This run uses the ASAP7 PDK with modified .lib files. The gates' delay, capacitance and power values were changed, so the results differ from those of the original ASAP7. The other PDK files (.lef, .gds, wire RC) are unchanged.

===== src/rtl/ps2_receiver.sv =====
// PS/2 device-to-host receiver: synchronizes and deglitches the PS/2 lines,
// decodes 11-bit frames and buffers good bytes in a small FIFO.
module ps2_receiver #(
   parameter int FILTER_LEN     = 8,
   parameter int TIMEOUT_CYCLES = 100000,
   parameter int FIFO_DEPTH     = 8
) (
   input  logic       clk,
   input  logic       reset_n,
   input  logic       ps2_clock,
   input  logic       ps2_data,
   output logic [7:0] data,
   output logic       valid,
   input  logic       ready,
   output logic       parity_error,
   output logic       frame_error,
   output logic       overflow
);

   localparam int FW = (FILTER_LEN > 1) ? $clog2(FILTER_LEN) : 1;
   localparam int TW = $clog2(TIMEOUT_CYCLES + 1);
   localparam int AW = (FIFO_DEPTH > 1) ? $clog2(FIFO_DEPTH) : 1;
   localparam logic [FW-1:0] FILT_MAX = FW'(FILTER_LEN - 1);
   localparam logic [TW-1:0] TO_MAX   = TW'(TIMEOUT_CYCLES - 1);

   typedef enum logic [1:0] {IDLE, DATA, PARITY, STOP} state_e;

   logic [1:0]    clkSync_q, dataSync_q;
   logic          filtClk_q, filtClk_d, prevFilt_q;
   logic [FW-1:0] filtCnt_q, filtCnt_d;
   logic          fallStrobe, sampleBit;

   state_e        state_q, state_d;
   logic [2:0]    bitCnt_q, bitCnt_d;
   logic [7:0]    shift_q, shift_d;
   logic          parBit_q, parBit_d;
   logic [TW-1:0] toCnt_q, toCnt_d;
   logic          pushReq, parErr_d, frameErr_d;
   logic          parErr_q, frameErr_q, ovf_q;

   logic [7:0]    mem [FIFO_DEPTH];
   logic [AW:0]   wrPtr_q, rdPtr_q;
   logic          empty, full, push, pop;

   // Lines idle high, so everything resets to 1 to avoid a bogus edge.
   always_ff @(posedge clk or negedge reset_n) begin
      if (!reset_n) begin
         clkSync_q  <= 2'b11;
         dataSync_q <= 2'b11;
         filtClk_q  <= 1'b1;
         prevFilt_q <= 1'b1;
         filtCnt_q  <= '0;
      end else begin
         clkSync_q  <= {clkSync_q[0], ps2_clock};
         dataSync_q <= {dataSync_q[0], ps2_data};
         filtClk_q  <= filtClk_d;
         prevFilt_q <= filtClk_q;
         filtCnt_q  <= filtCnt_d;
      end
   end

   always_comb begin
      filtClk_d = filtClk_q;
      filtCnt_d = filtCnt_q;
      if (clkSync_q[1] == filtClk_q) begin
         filtCnt_d = '0;
      end else if (filtCnt_q == FILT_MAX) begin
         filtClk_d = clkSync_q[1];
         filtCnt_d = '0;
      end else begin
         filtCnt_d = filtCnt_q + 1'b1;
      end
   end

   assign fallStrobe = prevFilt_q & ~filtClk_q;
   assign sampleBit  = dataSync_q[1];

   always_ff @(posedge clk or negedge reset_n) begin
      if (!reset_n) begin
         state_q    <= IDLE;
         bitCnt_q   <= '0;
         shift_q    <= '0;
         parBit_q   <= 1'b0;
         toCnt_q    <= '0;
         parErr_q   <= 1'b0;
         frameErr_q <= 1'b0;
         ovf_q      <= 1'b0;
      end else begin
         state_q    <= state_d;
         bitCnt_q   <= bitCnt_d;
         shift_q    <= shift_d;
         parBit_q   <= parBit_d;
         toCnt_q    <= toCnt_d;
         parErr_q   <= parErr_d;
         frameErr_q <= frameErr_d;
         ovf_q      <= pushReq & full & ~pop;
      end
   end

   // A stuck frame times out back to IDLE; a stop-bit error masks a parity error.
   always_comb begin
      state_d    = state_q;
      bitCnt_d   = bitCnt_q;
      shift_d    = shift_q;
      parBit_d   = parBit_q;
      toCnt_d    = '0;
      pushReq    = 1'b0;
      parErr_d   = 1'b0;
      frameErr_d = 1'b0;
      if (fallStrobe) begin
         case (state_q)
            IDLE: begin
               if (!sampleBit) begin
                  state_d  = DATA;
                  bitCnt_d = '0;
               end
            end
            DATA: begin
               shift_d  = {sampleBit, shift_q[7:1]};
               bitCnt_d = bitCnt_q + 1'b1;
               if (bitCnt_q == 3'd7) state_d = PARITY;
            end
            PARITY: begin
               parBit_d = sampleBit;
               state_d  = STOP;
            end
            STOP: begin
               state_d = IDLE;
               if (!sampleBit)                frameErr_d = 1'b1;
               else if (!(^{shift_q, parBit_q})) parErr_d = 1'b1;
               else                           pushReq    = 1'b1;
            end
            default: state_d = IDLE;
         endcase
      end else if (state_q != IDLE) begin
         if (toCnt_q == TO_MAX) begin
            state_d    = IDLE;
            frameErr_d = 1'b1;
         end else begin
            toCnt_d = toCnt_q + 1'b1;
         end
      end
   end

   assign empty = (wrPtr_q == rdPtr_q);
   assign full  = (wrPtr_q[AW] != rdPtr_q[AW]) && (wrPtr_q[AW-1:0] == rdPtr_q[AW-1:0]);
   assign pop   = ~empty & ready;
   assign push  = pushReq & (~full | pop);

   always_ff @(posedge clk or negedge reset_n) begin
      if (!reset_n) begin
         wrPtr_q <= '0;
         rdPtr_q <= '0;
      end else begin
         if (push) wrPtr_q <= wrPtr_q + 1'b1;
         if (pop)  rdPtr_q <= rdPtr_q + 1'b1;
      end
   end

   always_ff @(posedge clk) begin
      if (push) mem[wrPtr_q[AW-1:0]] <= shift_q;
   end

   assign valid        = ~empty;
   assign data         = empty ? 8'h00 : mem[rdPtr_q[AW-1:0]];
   assign parity_error = parErr_q;
   assign frame_error  = frameErr_q;
   assign overflow     = ovf_q;

endmodule


===== config.mk =====
export PLATFORM = asap7
export DESIGN_NAME = ps2_receiver
export DESIGN_NICKNAME = d
export VERILOG_FILES = /design/src/rtl/ps2_receiver.sv
export SDC_FILE = /design/constraint.sdc
export NUM_CORES = 1
export LEC_CHECK = 0
export BC_NLDM_LIB_FILES = /design/modified/asap7sc7p5t_AO_RVT_FF_nldm_211120.lib /design/modified/asap7sc7p5t_INVBUF_RVT_FF_nldm_220122.lib /design/modified/asap7sc7p5t_OA_RVT_FF_nldm_211120.lib /design/modified/asap7sc7p5t_SIMPLE_RVT_FF_nldm_211120.lib /design/modified/asap7sc7p5t_SEQ_RVT_FF_nldm_220123.lib
export BUFFER_PORTS_ARGS = -buffer_cell BUFx2_ASAP7_75t_R
export CORE_ASPECT_RATIO = 1.1
export CORE_UTILIZATION = 37
export CORNER = BC
export CTS_CLUSTER_SIZE = 12
export DETAILED_ROUTE_END_ITERATION = 12
export PLACE_DENSITY = 0.63
export SLEW_MARGIN = 20
export SYNTH_ARGS = -nofsm -noshare
export SYNTH_HDL_FRONTEND = slang
export SYNTH_SLANG_ARGS = --single-unit

===== constraint.sdc =====
# times in ps, capacitances in fF
create_clock -name clk -period 290 [get_ports clk]
set_input_delay 29 -clock clk [delete_from_list [all_inputs] [get_ports clk]]
set_output_delay 29 -clock clk [all_outputs]
set_load 2 [all_outputs]

===== asap7_excerpts/config.mk =====
# Some lines of asap7/config.mk
# A value set with ?= is a default, which the design's own settings replace.
export DONT_USE_CELLS          = *x1p*_ASAP7* *xp*_ASAP7*
export DONT_USE_CELLS          += SDF* ICG*
export PLACE_DENSITY ?= 0.60
export MIN_ROUTING_LAYER       ?= M2
export MIN_CLK_ROUTING_LAYER   ?= M4
export MAX_ROUTING_LAYER       ?= M7

===== asap7_excerpts/tech.lef =====
# Some lines of asap7/lef/asap7_tech_1x_201209.lef
LAYER M2
  TYPE ROUTING ;
  DIRECTION HORIZONTAL ;
  WIDTH 0.018 ;
  PITCH 0.045 0.036 ;
END M2
LAYER M3
  TYPE ROUTING ;
  DIRECTION VERTICAL ;
  PITCH 0.036 ;
  WIDTH 0.018 ;
END M3
LAYER M4
  TYPE ROUTING ;
  DIRECTION HORIZONTAL ;
  PITCH 0.048 ;
  WIDTH 0.024 ;
END M4
LAYER M5
  TYPE ROUTING ;
  DIRECTION VERTICAL ;
  PITCH 0.048 ;
  WIDTH 0.024 ;
END M5
LAYER M6
  TYPE ROUTING ;
  DIRECTION HORIZONTAL ;
  PITCH 0.064 ;
  WIDTH 0.032 ;
END M6
LAYER M7
  TYPE ROUTING ;
  DIRECTION VERTICAL ;
  PITCH 0.064 ;
  WIDTH 0.032 ;
  TYPE ROUTING ;
  DIRECTION VERTICAL ;
END M7
# Some lines of asap7/lef/asap7sc7p5t_28_R_1x_220121a.lef
SITE asap7sc7p5t
  CLASS CORE ;
  SIZE 0.054 BY 0.270 ;
END asap7sc7p5t

===== asap7_excerpts/setRC.tcl =====
# Some lines of asap7/setRC.tcl
# Resistance in kohm and capacitance in fF, per um of wire. Final timing uses extracted values instead.
set_layer_rc -layer M2 -resistance 4.62311E-02 -capacitance 1.84542E-01
set_layer_rc -layer M3 -resistance 3.63251E-02 -capacitance 1.53955E-01
set_layer_rc -layer M4 -resistance 2.03083E-02 -capacitance 1.89434E-01
set_layer_rc -layer M5 -resistance 1.93005E-02 -capacitance 1.71593E-01
set_layer_rc -layer M6 -resistance 1.18619E-02 -capacitance 1.76146E-01
set_layer_rc -layer M7 -resistance 1.25311E-02 -capacitance 1.47030E-01
set_wire_rc -signal -resistance 3.23151E-02 -capacitance 1.73323E-01
set_wire_rc -clock -resistance 5.13971E-02 -capacitance 1.44549E-01

===== asap7_excerpts/modified/cells.lib =====
/* modified .lib: these are not the original PDK's values */
/* An excerpt, not the whole library; the values are the modified ones that the flow read. Cells:
   for some kinds of gate, the type with the most total area after synthesis of run 1. It also
   covers part of the worst setup path after layout of run 1. Some of that path's arcs have their
   delay table, with only the index points near the path's slews and loads. Of an arc's conditions,
   only those that set its delay on the path are kept. The other tables are samples, cut to their
   first index points. Units and nominal conditions, the same in each file, are given once. Other
   cells, attributes and tables are omitted. */
/* /design/modified/asap7sc7p5t_AO_RVT_FF_nldm_211120.lib (modified) */
library (asap7sc7p5t_AO_RVT_FF_nldm_211120) {
  delay_model : table_lookup;
  capacitive_load_unit (1,ff);
  leakage_power_unit : "1pW";
  time_unit : "1ps";
  voltage_unit : "1V";
  nom_voltage : 0.77;
  lu_table_template (delay_template_7x7_x1) {
    variable_1 : input_net_transition;
    variable_2 : total_output_net_capacitance;
  }
  cell (AOI21x1_ASAP7_75t_R) {
    area : 0.11664;
    leakage_power () {
      value : 121.189;
    }
    pin (Y) {
      direction : output;
      function : "(!A1 * !B) + (!A2 * !B)";
      max_capacitance : 23.04;
      timing () {
        related_pin : "A1";
        timing_sense : negative_unate;
        timing_type : combinational;
        cell_rise (delay_template_7x7_x1) {
          index_1 ("5, 10, 20");
          index_2 ("0.36, 0.72, 1.44");
          values ( \
            "6.26655, 7.35459, 9.42769", \
            "7.25377, 8.46334, 10.5723", \
            "8.60445, 9.99721, 12.4838" \
          );
        }
      }
    }
    pin (A1) {
      direction : input;
      capacitance : 1.14061;
    }
    pin (A2) {
      direction : input;
      capacitance : 1.00259;
    }
    pin (B) {
      direction : input;
      capacitance : 1.14229;
    }
  }
}
/* /design/modified/asap7sc7p5t_INVBUF_RVT_FF_nldm_220122.lib (modified) */
library (asap7sc7p5t_INVBUF_RVT_FF_nldm_211120) {
  lu_table_template (delay_template_7x7_x1) {
    variable_1 : input_net_transition;
    variable_2 : total_output_net_capacitance;
  }
  cell (BUFx2_ASAP7_75t_R) {
    area : 0.0729;
    leakage_power () {
      value : 65.2339;
    }
    pin (Y) {
      direction : output;
      function : "A";
      max_capacitance : 92.16;
      timing () {
        related_pin : "A";
        timing_sense : positive_unate;
        timing_type : combinational;
        cell_fall (delay_template_7x7_x1) {
          index_1 ("5, 10");
          index_2 ("1.44, 2.88");
          values ( \
            "8.84077, 10.2996", \
            "9.92178, 11.3818" \
          );
        }
      }
    }
    pin (A) {
      direction : input;
      capacitance : 0.455863;
    }
  }
  cell (INVx1_ASAP7_75t_R) {
    area : 0.04374;
    leakage_power () {
      value : 41.7487;
    }
    pin (Y) {
      direction : output;
      function : "!A";
      max_capacitance : 46.08;
      timing () {
        related_pin : "A";
        timing_sense : negative_unate;
        timing_type : combinational;
        cell_fall (delay_template_7x7_x1) {
          index_1 ("40, 80");
          index_2 ("11.52, 23.04");
          values ( \
            "33.9527, 56.0016", \
            "44.019, 66.4969" \
          );
        }
      }
    }
    pin (A) {
      direction : input;
      capacitance : 0.560647;
    }
  }
}
/* /design/modified/asap7sc7p5t_OA_RVT_FF_nldm_211120.lib (modified) */
library (asap7sc7p5t_OA_RVT_FF_nldm_211120) {
  lu_table_template (delay_template_7x7_x1) {
    variable_1 : input_net_transition;
    variable_2 : total_output_net_capacitance;
  }
  power_lut_template (power_template_7x7_x1) {
    variable_1 : input_transition_time;
    variable_2 : total_output_net_capacitance;
  }
  cell (OA211x2_ASAP7_75t_R) {
    area : 0.11664;
    pin (Y) {
      direction : output;
      function : "(A1 * B * C) + (A2 * B * C)";
      max_capacitance : 92.16;
      timing () {
        related_pin : "C";
        timing_sense : positive_unate;
        timing_type : combinational;
        when : "(A1 * A2 * B)";
        cell_fall (delay_template_7x7_x1) {
          index_1 ("20, 40, 80");
          index_2 ("1.44, 2.88, 5.76");
          values ( \
            "30.6732, 33.4789, 37.9066", \
            "37.4842, 40.2918, 44.7067", \
            "49.0608, 52.048, 56.6513" \
          );
        }
      }
    }
    pin (A1) {
      direction : input;
      capacitance : 0.519519;
    }
    pin (A2) {
      direction : input;
      capacitance : 0.547602;
    }
    pin (B) {
      direction : input;
      capacitance : 0.419536;
    }
    pin (C) {
      direction : input;
      capacitance : 0.429371;
    }
  }
  cell (OA21x2_ASAP7_75t_R) {
    area : 0.10206;
    leakage_power () {
      value : 163.382;
    }
    pin (Y) {
      direction : output;
      function : "(A1 * B) + (A2 * B)";
      max_capacitance : 92.16;
      internal_power () {
        related_pin : "B";
        when : "(!A1 * A2)";
        rise_power (power_template_7x7_x1) {
          index_1 ("5, 10, 20");
          index_2 ("1.44, 2.88, 5.76");
          values ( \
            "0.313962, 0.328491, 0.344682", \
            "0.305431, 0.318996, 0.336047", \
            "0.298554, 0.308261, 0.31424" \
          );
        }
      }
    }
    pin (A1) {
      direction : input;
      capacitance : 0.593623;
    }
    pin (A2) {
      direction : input;
      capacitance : 0.62255;
    }
    pin (B) {
      direction : input;
      capacitance : 0.610868;
    }
  }
}
/* /design/modified/asap7sc7p5t_SIMPLE_RVT_FF_nldm_211120.lib (modified) */
library (asap7sc7p5t_SIMPLE_RVT_FF_nldm_250407) {
  lu_table_template (delay_template_7x7) {
    variable_1 : input_net_transition;
    variable_2 : total_output_net_capacitance;
  }
  power_lut_template (power_template_7x7) {
    variable_1 : input_transition_time;
    variable_2 : total_output_net_capacitance;
  }
  cell (AND3x1_ASAP7_75t_R) {
    area : 0.08748;
    pin (Y) {
      direction : output;
      function : "(A * B * C)";
      max_capacitance : 46.08;
      timing () {
        related_pin : "B";
        timing_sense : positive_unate;
        timing_type : combinational;
        cell_fall (delay_template_7x7) {
          index_1 ("5, 10, 20");
          index_2 ("0.72, 1.44, 2.88");
          values ( \
            "8.67632, 10.215, 13.0186", \
            "9.99576, 11.538, 14.3477", \
            "12.1313, 13.7119, 16.5556" \
          );
        }
      }
    }
    pin (A) {
      direction : input;
      capacitance : 0.483458;
    }
    pin (B) {
      direction : input;
      capacitance : 0.453211;
    }
    pin (C) {
      direction : input;
      capacitance : 0.477609;
    }
  }
  cell (AND4x1_ASAP7_75t_R) {
    area : 0.10206;
    cell_leakage_power : 86.4056;
    leakage_power () {
      value : 86.4056;
    }
    pin (Y) {
      direction : output;
      function : "(A * B * C * D)";
      max_capacitance : 46.08;
    }
    pin (A) {
      direction : input;
      capacitance : 0.486617;
    }
    pin (B) {
      direction : input;
      capacitance : 0.454256;
    }
    pin (C) {
      direction : input;
      capacitance : 0.452962;
    }
    pin (D) {
      direction : input;
      capacitance : 0.466241;
    }
  }
  cell (NAND2x1_ASAP7_75t_R) {
    area : 0.08748;
    cell_leakage_power : 67.181;
    leakage_power () {
      value : 67.181;
    }
    pin (Y) {
      direction : output;
      function : "(!A) + (!B)";
      max_capacitance : 46.08;
      timing () {
        related_pin : "A";
        timing_sense : negative_unate;
        timing_type : combinational;
        cell_rise (delay_template_7x7) {
          index_1 ("5, 10");
          index_2 ("0.72, 1.44");
          values ( \
            "6.35905, 8.0009", \
            "7.70306, 9.35472" \
          );
        }
      }
    }
    pin (A) {
      direction : input;
      capacitance : 1.00345;
    }
    pin (B) {
      direction : input;
      capacitance : 1.00491;
    }
  }
  cell (NOR2x1_ASAP7_75t_R) {
    area : 0.08748;
    cell_leakage_power : 32.5698;
    leakage_power () {
      value : 32.5698;
    }
    pin (Y) {
      direction : output;
      function : "(!A * !B)";
      max_capacitance : 46.08;
      timing () {
        related_pin : "A";
        timing_sense : negative_unate;
        timing_type : combinational;
        cell_rise (delay_template_7x7) {
          index_1 ("5, 10, 20");
          index_2 ("0.72, 1.44, 2.88");
          values ( \
            "5.07968, 6.49394, 9.26006", \
            "5.9921, 7.4515, 10.2315", \
            "7.16759, 8.9076, 11.9966" \
          );
        }
      }
    }
    pin (A) {
      direction : input;
      capacitance : 0.871552;
    }
    pin (B) {
      direction : input;
      capacitance : 0.883352;
    }
  }
  cell (OR3x1_ASAP7_75t_R) {
    area : 0.08748;
    pin (Y) {
      direction : output;
      function : "(A) + (B) + (C)";
      max_capacitance : 46.08;
      timing () {
        related_pin : "B";
        timing_sense : positive_unate;
        timing_type : combinational;
        cell_fall (delay_template_7x7) {
          index_1 ("10, 20");
          index_2 ("0.72, 1.44");
          values ( \
            "19.8693, 22.3759", \
            "22.0253, 24.5299" \
          );
        }
      }
    }
    pin (A) {
      direction : input;
      capacitance : 0.490271;
    }
    pin (B) {
      direction : input;
      capacitance : 0.45989;
    }
    pin (C) {
      direction : input;
      capacitance : 0.484701;
    }
  }
  cell (OR4x1_ASAP7_75t_R) {
    area : 0.10206;
    cell_leakage_power : 55.9979;
    leakage_power () {
      value : 55.9979;
    }
    pin (Y) {
      direction : output;
      function : "(A) + (B) + (C) + (D)";
      max_capacitance : 46.08;
      internal_power () {
        related_pin : "D";
        rise_power (power_template_7x7) {
          index_1 ("5, 10, 20");
          index_2 ("0.72, 1.44, 2.88");
          values ( \
            "0.302919, 0.312782, 0.321788", \
            "0.300296, 0.310321, 0.318611", \
            "0.296944, 0.303965, 0.312219" \
          );
        }
      }
    }
    pin (A) {
      direction : input;
      capacitance : 0.492698;
    }
    pin (B) {
      direction : input;
      capacitance : 0.460234;
    }
    pin (C) {
      direction : input;
      capacitance : 0.459251;
    }
    pin (D) {
      direction : input;
      capacitance : 0.472832;
    }
  }
  cell (TIEHIx1_ASAP7_75t_R) {
    area : 0.04374;
    cell_leakage_power : 1.13295;
    leakage_power () {
      value : 1.13295;
    }
    pin (H) {
      direction : output;
      function : "1";
    }
  }
  cell (XNOR2x2_ASAP7_75t_R) {
    area : 0.16038;
    cell_leakage_power : 175.976;
    leakage_power () {
      value : 175.976;
    }
    pin (Y) {
      direction : output;
      function : "(A * B) + (!A * !B)";
      max_capacitance : 92.16;
      timing () {
        related_pin : "A";
        timing_sense : non_unate;
        timing_type : combinational;
        cell_rise (delay_template_7x7) {
          index_1 ("5, 10");
          index_2 ("1.44, 2.88");
          values ( \
            "14.7221, 16.3319", \
            "15.5424, 17.1561" \
          );
        }
      }
    }
    pin (A) {
      direction : input;
      capacitance : 1.11471;
    }
    pin (B) {
      direction : input;
      capacitance : 1.04477;
    }
  }
}
/* /design/modified/asap7sc7p5t_SEQ_RVT_FF_nldm_220123.lib (modified) */
library (asap7sc7p5t_SEQ_RVT_FF_nldm_220123) {
  lu_table_template (delay_template_7x7) {
    variable_1 : input_net_transition;
    variable_2 : total_output_net_capacitance;
  }
  power_lut_template (passive_power_template_7x1) {
    variable_1 : input_transition_time;
  }
  cell (DFFASRHQNx1_ASAP7_75t_R) {
    area : 0.37908;
    leakage_power () {
      value : 270.753;
    }
    pin (QN) {
      direction : output;
      function : "IQN";
      max_capacitance : 46.08;
      timing () {
        related_pin : "CLK";
        timing_sense : non_unate;
        timing_type : rising_edge;
        cell_rise (delay_template_7x7) {
          index_1 ("5, 10");
          index_2 ("11.52, 23.04");
          values ( \
            "50.7125, 72.261", \
            "51.8066, 73.3089" \
          );
        }
      }
    }
    pin (CLK) {
      direction : input;
      capacitance : 0.427679;
      internal_power () {
        when : "(!D * !RESETN * !SETN * !QN)";
        rise_power (passive_power_template_7x1) {
          index_1 ("5, 10, 20");
          values ( \
            "0.30774, 0.303287, 0.298974" \
          );
        }
      }
    }
    pin (D) {
      direction : input;
      capacitance : 0.529915;
    }
    pin (RESETN) {
      direction : input;
      capacitance : 0.682473;
    }
    pin (SETN) {
      direction : input;
      capacitance : 0.989791;
    }
    ff (IQN,IQNN) {
      clear : "!SETN";
      clocked_on : "CLK";
      next_state : "!D";
      preset : "!RESETN";
    }
  }
}

The following results are with the modified .lib, not the original.
== After elaboration in Yosys (flattened, before gate mapping) ==
Memory sizes are Yosys's and may differ from the RTL's.
Cells that the tools add are included.
Widths: inputs -> output; s select.
Cells by class
  reduce and logical (&&, ||, !) cells: 12
  equal/unequal tests: 13
  add/sub/neg operators: 5
  multiplexer cells: 29
  bitwise logic cells: 11
Operators by type and width (count)
  $mux 17: 3
  $add 17x1->17 const B: 1
  $eq 17x17->1 const B: 1
  $mux 1: 15
  $mux 2: 5
  $mux 3: 3
  $reduce_xor 9->1: 1
  $add 4x1->4 const B: 2
  $mux 8: 1
  $pmux 2 s4: 1
  $reduce_bool 2->1: 4
  $add 3x1->3 const B: 2
  $eq 3x3->1 const B: 2
  $ne 3x3->1 const B: 2
  $pmux 3 s2: 1
  $reduce_and 2->1: 3
  $and 1x1->1: 5
  $not 1->1: 5
  $eq 2x2->1 const B: 2
  $eq 4x4->1: 1
  $reduce_and 4->1: 1
  $eq 3x3->1: 1
  $reduce_and 3->1: 1
  $eq 2x1->1 const B: 1
  other kinds (6): 6
Storage, ports and cells
  bits in writable memories: 64
  word-level logic and storage cells: 86
  memories: 1
  flip-flop bits (word level): 51
Memory list
  mem: depth 8, width 8, read ports 1, clocked after Yosys merged registers in 0, write ports 1, RTL line 41  | logic [7:0] mem [FIFO_DEPTH];

== Depth between registers and ports, before layout ==
Gate-level depths: netlist of run 1.
  word-level depth: 8
  depth in mapped cells: 9

== Least setup slack after synthesis of run 1 ==
OpenSTA, ideal clock, no wires.
  path type: reg2reg
  from: register toCnt_q[0]
  to: register toCnt_q[16]
  period minus slack after synthesis: 204.7 ps
  cell stages (with the launch flop): 8
  required time: 279.9 ps
  setup time: 10.1 ps
  data arrival time: 194.6 ps
  slack: 85.3 ps
  path buffers: 1
  cell sequence: DFFASRHQNx1 OR5x1 BUFx3 OR5x1 OR4x1 OR3x1 XNOR2x1 AND2x4
On the way
  longest elaborated chain between the ends: 4
  elaborated cells between the ends (all ways): 5
  classes of those cells: 1 x add/sub; 1 x eq/ne; 3 x mux
Ends and longest elaborated chain
  start, declared: RTL line 37  | logic [TW-1:0] toCnt_q, toCnt_d;
  start signal, assigned: RTL line 93  | toCnt_q <= toCnt_d;
  $add 17x1->17 or $eq 17x17->1 (tied branches): RTL line 140, 136
  $mux 17 *: RTL line 136  | if (toCnt_q == TO_MAX) begin
  $mux 17 *: RTL line 135  | end else if (state_q != IDLE) begin
  $mux 17 *: RTL line 110  | if (fallStrobe) begin
  named net toCnt_d[16]: RTL line 37
Mark *: on every way through the listed nets, which the timed path passes. The rest lies on a longest branch.
A chain may end at the register's enable or synchronous reset.

== Worst setup path in the final report of run 1 ==
  from: register rdPtr_q[1]
  to: output data[6]
On the way
  longest elaborated chain between the ends: 2
  elaborated cells between the ends (all ways): 3
  classes of those cells: 1 x eq/ne; 1 x mux; 1 x memory
Ends and longest elaborated chain
  start, declared: RTL line 42  | logic [AW:0] wrPtr_q, rdPtr_q;
  start signal, assigned: RTL line 156  | if (pop) rdPtr_q <= rdPtr_q + 1'b1;
  $mem_v2 8x8 or $eq 4x4->1 (tied branches)
  $mux 8 *: RTL line 165  | assign data = empty ? 8'h00 : mem[rdPtr_q[AW-1:0]];
  end, declared: RTL line 12  | output logic [7:0] data,
Mark *: on every way between the ends. The rest lies on a longest branch, timed or not.

== Use of the excerpt's cells after synthesis of run 1 ==
Instances and area
  DFFASRHQNx1: count 51, area 19.333 um2
  OA21x2: count 54, area 5.511 um2
  OR4x1: count 48, area 4.899 um2
  NAND2x1: count 48, area 4.199 um2
  OA211x2: count 33, area 3.849 um2
  INVx1: count 85, area 3.718 um2
  OR3x1: count 38, area 3.324 um2
  AND4x1: count 32, area 3.266 um2
  AOI21x1: count 26, area 3.033 um2
  BUFx2: count 38, area 2.770 um2
  XNOR2x2: count 17, area 2.726 um2
  AND3x1: count 28, area 2.449 um2
  NOR2x1: count 4, area 0.350 um2
  TIEHIx1: count 1, area 0.044 um2
  types not in the excerpt (15): count 115, area 24.626 um2
  all cells: count 618, area 84.097 um2

== Slew, load and delay along the final worst setup path of run 1 ==
With extracted wires. A load is pins plus wire; the timer also models wire resistance, so a delay can differ from the table's value at that load.
Launch
  path type: reg2out
  launch clock arrival: 35.4 ps
Arcs
  DFFASRHQNx1: pins CLK -> QN, transitions rise -> rise, wire delay to the input 0.0 ps, input transition 6.3 ps, output load 14.30 fF, arc delay 54.8 ps, arrival at the output 90.2 ps
  INVx1: pins A -> Y, transitions rise -> fall, wire delay to the input 2.3 ps, input transition 68.7 ps, output load 11.88 fF, arc delay 40.4 ps, arrival at the output 132.9 ps
  OA211x2: pins C -> Y, transitions fall -> fall, wire delay to the input 2.9 ps, input transition 61.3 ps, output load 1.31 fF, arc delay 43.3 ps, arrival at the output 179.2 ps
  OR3x1: pins B -> Y, transitions fall -> fall, wire delay to the input 0.2 ps, input transition 11.4 ps, output load 0.83 fF, arc delay 20.5 ps, arrival at the output 199.9 ps
  AND3x1: pins B -> Y, transitions fall -> fall, wire delay to the input 0.1 ps, input transition 9.5 ps, output load 0.87 fF, arc delay 10.1 ps, arrival at the output 210.2 ps
  BUFx2: pins A -> Y, transitions fall -> fall, wire delay to the input 0.1 ps, input transition 5.9 ps, output load 2.32 fF, arc delay 9.8 ps, arrival at the output 220.1 ps
End of the path
  data arrival time: 220.4 ps
  required time: 261.0 ps
  slack: 40.6 ps

The following results are with the modified .lib, not the original.
==> results of run 1 <==
## power by group
part	switching, mW	internal [mW]	leakage [nW]
Clock	0.229	0.566	3.77
Combinational	0.786	0.622	42.6
Sequential	0.107	0.592	21.6
## repair_timing
item / CTS / global route
hold buffers: 4 / 0
setup buffers: 0 / 0
hold endpoints to repair: 2 / 0
endpoints found under the setup margin: 0 / 0
## cell families (layout without fill, tap and decap cells)
family	Yosys count	in the layout	synth area share
AOI/OAI and AO/OA	126	126	0.1647
xor gates and xnor gates	26	26	0.04976
and+or+nand+nor	226	226	0.2550
other	1	51	0.0005201
buffers and inverters	124	141	0.07819
DFF	115	115	0.4518
## layer usage
layer	track usage	wire [um]	vias to the layer above
M1	-	-	2210
M2	0.1610	646	3246
M3	0.1422	852	273
M4	0.01931	115	24
M5	0.01819	22	2
M6	0	0	0
M7	0	0	-
## placed cells by master (no fill, tap or decap), drive strengths merged
cell	n
OR5	4
OR3	38
DFFHQN	64
OR2	7
AND2	10
AO21	5
XOR2	8
INV	92
OAI21	6
OR4	48
AND5	4
BUF	49
DFFASRHQN	51
AND3	28
OAI22	1
XNOR2	18
NAND3	1
NOR3	2
TIEHI	51
AND4	32
NOR2	4
NAND2	48
OA211	33
AOI211	1
AOI21	26
OA21	54
## state kept, by name, summed over array words and instances (netlist names), 2 cells and up
| signal | flops |
|---|---|
| bitCnt_q | 3 |
| clkSync_q | 2 |
| dataSync_q | 2 |
| filtCnt_q | 3 |
| mem | 64 |
| rdPtr_q | 4 |
| shift_q | 8 |
| state_q | 2 |
| toCnt_q | 17 |
| wrPtr_q | 4 |
## cell type report
| cell class | count | area share |
|---|---|---|
| sequential | 115 | 0.4048 |
| tap | 116 | 0.03604 |
| clock buffer | 25 | 0.05002 |
| tie | 51 | 0.02377 |
| multi-input combinational | 378 | 0.4207 |
| timing repair buffer | 24 | 0.01926 |
| clock inverter | 7 | 0.005748 |
| inverter | 85 | 0.03961 |
## per-stage QoR
step | setup WS (ps) | hold WS, ps | instance area (sq um) | power [mW] | cells
2_1_floorplan | 85.30 | 10.95 | 86.28 | 2.037 | 668
3_3_place_gp | 74.19 | 21.27 | 88.33 | 2.086 | 765
3_5_place_dp | 71.02 | 21.39 | 88.33 | 2.100 | 765
4_1_cts | 41.61 | 5.227 | 93.85 | 2.898 | 801
5_1_grt | 33.45 | 3.858 | 93.85 | 2.992 | 801
6_report | 40.62 | 2.308 | 93.85 | 2.904 | 801
## path summary, 6_finish.rpt
check	from	end	slack, ps	cells after the start
max in group asynchronous	reset_n	dataSync_q[0]$_DFF_PN1_	231	1
worst max register to register	toCnt_q[0]$_DFF_PN0_	toCnt_q[16]$_DFF_PN0_	67	6
worst min register to register	clkSync_q[0]$_DFF_PN1_	clkSync_q[1]$_DFF_PN1_	21	1
worst min-delay path	reset_n	rdPtr_q[3]$_DFFE_PN0P_	2	1
min in group clk	ps2_data	dataSync_q[0]$_DFF_PN1_	7	3
worst max-delay path	rdPtr_q[1]$_DFFE_PN0P_	data[6]	41	5
## worst reg2reg max path, stage by stage (launching register included)
cell	delay (ps)
DFFASRHQNx1	36
OR5x1	47
OR5x1	45
OR4x1	37
OR3x1	28
XNOR2x1	8
AND2x4	11
==> impl_results.md, run 1 <==
- Starting Density: 0.3753
- Synth-to-Final Area Change: 11.60%
- Worst-path fanout max: 19
- Gate Count Post-Synth: just over 600
- FILL cells: 1058
- Slew HR: 0.5888
- First-pass GRT wire length: between 2 and 3 mm
- Critical path capture point type: primary output
- Ranking of synthesized cells by area: DFFASRHQNx1, DFFHQNx1, OA21x2
- Port Buffer Count: 16
- Max-cap violation count: 0
- RSZ-0062 raised after global routing: no
- Aggregate global-route resource usage: 0.06977
- Total CTS buffers: 17
- DRT Pass-1 Iters: 4
- WL final: roughly 1.6 mm
- Critical path class: flip-flop to primary output
- Synth Register Bits: about 120
- H-tree Lvls: 4
- Area of the multi-input gates: 39.48 sq um
- Final GP Congestion: 0.5655
- Leak pwr: 67.93 nW
- Clock tree buffer depth: 2
- Fmax: 4010 MHz
- Peak supply drop: between 0.02 and 0.025 V
- Die H: 17.81 um
- Sink Count: 115
- Dpl hpwl: 1.102 mm
- Synth warn: 1
- Hold Crit Class: input pin to asynchronous set/reset pin
- Area share of the largest cell type after synthesis: 0.2299
- Slew @ Worst Pin: roughly 130 ps
- Setup violators final: 0
- CORE AREA: 224.1 sq um
- Final Critical Period: 249.4 ps
- Iteration-0 DRC Markers: 112
- Arr. time, crit path: 220 ps
- Mean Syn Cell Area: 0.1361 sq um
- Mapped cell area: approximately 84 sq um
- Most common cell in the netlist: INVx1
- Worst EP required: 261 ps
- Number of distinct library cells after synthesis: 29
- Clk slew on worst S/H paths: around 6.4 ps
- Post-route ant nets: 0
- Grt total ovfl: 0
- Final nets: 677
- Fin. max-slew vios: 0
- Fin crit share: 0.8599
- Buf/Inv on CP: 2
- Top cells by count, synth: INVx1, DFFHQNx1, OA21x2
- Row count: 58
- Post-Route Setup TNS: 0 ps
- Vias in the first global route: 5193
- Yosys top cell by area: DFFASRHQNx1
- Fin util: 0.4188
- FFs w/ async S/R, synth: 0.4435
- Routed len/inst: around 2.0 um
- Synth Flop Type: DFFHQNx1
- Sequential fraction of the synthesis area: 0.4518
- Top delay family on crit path: flip-flops
- Worst setup SP type: flip-flop
- Cts repair resizes: 0
- DRC Markers: 0
- Post-DR vias/cell: 7.185
- Setup Skew: 2.597 ps
- Via count: 5755
- CTS root buf: BUFx4
- CTS tree: done
- # diodes: 0
- Critical path cell sequence: INVx1 -> OA211x2 -> OR3x1 -> AND3x1 -> BUFx2
- IO Count: 17
- DIE AREA: slightly below 300 sq um
- Final hold vios: 0
- Reg area: 38.00 sq um
- Skew-Pair Late Insertion Delay: roughly 36 ps
- Slowest stage cell, crit path: DFFASRHQNx1
- Critical Path Max Stage Delay: 55 ps
- Largest net degree at the start of global routing: 52
- Share of cells above drive strength 1: 0.2701
- P per Cell Area: 30940 nW/um^2
- Die Wd: 16.37 um
- Run status: finished, final reports clean
(Power assumes the default switching activity.)
==> run 2: changes to the inputs <==
Settings changed: HOLD_SLACK_MARGIN set to 15.0.
The following results are with the modified .lib, not the original.
==> impl_results.md, run 2 (synthesis gave the netlist of run 1 again) <==
- Commonest non-fill, non-tap cell in the layout: INVx1
- Placement Cell Area: 88.33 sq um (unchanged)
- Clock tree buffer depth: 2 (unchanged)
- Slew HR: 0.5933 (+0.004508)
- Peak supply drop: 0.02262 V (about the same)
- Run status: finished, final reports clean
- DIE AREA: 291.6 sq um (unchanged)
- Setup violators final: 0 (unchanged)
- Final nets: 683 (+0.89%)
- Die H: 17.81 um (unchanged)
- Net Switching: 1.123 mW (about the same)
- Reg power frac: 0.241 (about the same)
- # diodes: 0 (unchanged)
- Aggregate global-route resource usage: 0.06999 (+0.0002187)
- CTS root buf: BUFx4
- R2R depth: 6 (unchanged)
- Largest net degree at the start of global routing: 52 (unchanged)
- Dpl hpwl: 1.102 mm (unchanged)
- Final Critical Period: 248.0 ps (-1.349 ps)
- Slew @ Worst Pin: 130.1 ps (-1.443 ps)
- Critical path capture point type: primary output
- Starting Density: 0.3753 (unchanged)
- Fin. max-slew vios: 0 (unchanged)
- Hold Crit Class: input pin to asynchronous set/reset pin
- Via count: 5796 (+0.71%)
- Iteration-0 DRC Markers: 109 (-2.7%)
- P per Cell Area: 30820 nW/um^2 (-0.40%)
- Setup Skew: 3.906 ps (+1.309 ps)
- Synth-to-Final Area Change: 12.12%
- Vias in the first global route: 5211 (+0.35%)
- Place WS: 71.02 ps (unchanged)
- First-pass GRT wire length: 2.606 mm (+0.35%)
- DRC Markers: 0 (unchanged)
- Final GP Congestion: 0.5655 (unchanged)
- Number of flip-flops in the largest register: 64 (unchanged)
- Fmax: 4032 MHz (+0.54%)
- Post-DR vias/cell: 7.182 (about the same)
- Port Buffer Count: 16 (unchanged)
- Final Cell Area: 94.29 sq um (+0.47%)
- Worst EP required: 261 ps (about the same)
- Critical path class: flip-flop to primary output
- Post-route setup slack: 41.97 ps (+1.349 ps)
- Row count: 58 (unchanged)
- Commonest cells after routing, fill and taps aside: INVx1, DFFHQNx1, OA21x2, DFFASRHQNx1, TIEHIx1
- WL final: 1.643 mm (+0.37%)
- Routed len/inst: 2.036 um (-0.38%)
- Total CTS buffers: 17 (unchanged)
- Setup Fix Bufs, Post-CTS: 0 (unchanged)
- Int Power: 1.782 mW (about the same)
- Flop-to-flop setup slack: 68 ps (about the same)
- Share of cells above drive strength 1: 0.2764 (+0.006338)
- Post-Route Setup TNS: 0 ps (unchanged)
- Clk slew on worst S/H paths: 6 ps (about the same)
- H-tree Lvls: 4 (unchanged)
- CORE AREA: 224.1 sq um (unchanged)
- Arr. time, crit path: 219 ps (about the same)
- Comb power frac: 0.485 (about the same)
- DRT Pass-1 Iters: 4 (unchanged)
- FILL cells: 1056 (-0.19%)
- CTS tree: done
- Worst setup SP type: flip-flop
- Clock power share: 0.274 (about the same)
- Skew-Pair Late Insertion Delay: 37 ps (about the same)
- Switching Fraction: 0.3866 (about the same)
- Worst-path fanout max: 19 (unchanged)
- Final hold vios: 0 (unchanged)
- Die Wd: 16.37 um (unchanged)
- Sink Count: 115 (unchanged)
- Max-cap violation count: 0 (unchanged)
- IO Count: 17 (unchanged)
- Post-route ant nets: 0 (unchanged)
- Leak pwr: 68.12 nW (+0.29%)
- RSZ-0062 raised after global routing: no
- Grt total ovfl: 0 (unchanged)
- Fin crit share: 0.8553 (-0.004652)
-- run 2: changes by cell type in the layout (fill, tap and decap cells not counted), sizes merged --
cell,before,now
BUF,49,55
-- run 2: per-layer routing --
metal / share of wire / up-vias / wire (um) / track usage
M7: 0 / - / 0 / 0
M6: 0 / 0 / 0 / 0
M5: 0.012 / 0 / 20 / 0.01819
M4: 0.072 / 24 / 119 / 0.01904
M3: 0.52 / 293 / 856 / 0.1428
M2: 0.39 / 3257 / 647 / 0.1617
M1: - / 2222 / - / -
-- run 2: final cells by class --
cell class	instances	area, sq um	share of cell area
multi-input combinational	378	39.48	0.4187
sequential	115	38.00	0.4030
clock buffer	25	4.695	0.04979
inverter	85	3.718	0.03943
tap	116	3.383	0.03587
timing repair buffer	30	2.245	0.02381
tie	51	2.231	0.02366
clock inverter	7	0.5395	0.005721
-- run 2: worst paths after layout --
kind / end / start
min in group clk: rdPtr_q[2]$_DFFE_PN0P_ / ready
worst min register to register: dataSync_q[1]$_DFF_PN1_ / dataSync_q[0]$_DFF_PN1_
worst max-delay path: data[1] / rdPtr_q[1]$_DFFE_PN0P_
worst min-delay path: rdPtr_q[3]$_DFFE_PN0P_ / reset_n
worst max register to register: toCnt_q[16]$_DFF_PN0_ / toCnt_q[0]$_DFF_PN0_
max in group asynchronous: dataSync_q[0]$_DFF_PN1_ / reset_n
-- run 2: power by group through the flow --
stage	Combinational (mW)	Clock [mW]	Sequential, mW
2_1_floorplan	1.38	0	0.658
3_3_place_gp	1.38	0	0.702
3_5_place_dp	1.39	0	0.707
4_1_cts	1.40	0.802	0.699
5_1_grt	1.47	0.821	0.706
6_report	1.41	0.796	0.700
-- run 2: repair_timing --
action | CTS | global route
gates resized for setup | 0 | 0
setup endpoints to repair | 0 | 0
hold buffers | 9 | 1
endpoints found under the hold margin | 7 | 4
-- run 2: stage by stage --
step             util  total power, mW  cells  hold WS (ps)
6_report       0.4208            2.906    807         16.56
5_1_grt        0.4208            2.994    807         17.65
4_1_cts        0.4204            2.900    806         15.07
3_5_place_dp   0.3941            2.100    765         21.39
3_3_place_gp   0.3941            2.086    765         21.27
2_1_floorplan       -            2.037    668         10.95
-- run 2: worst max-delay path, cell delays in order (launching register included) --
cell and delay (ps):
DFFASRHQNx1 55, INVx1 40, OA211x2 42, OR3x1 22
AND3x1 11, BUFx2 9
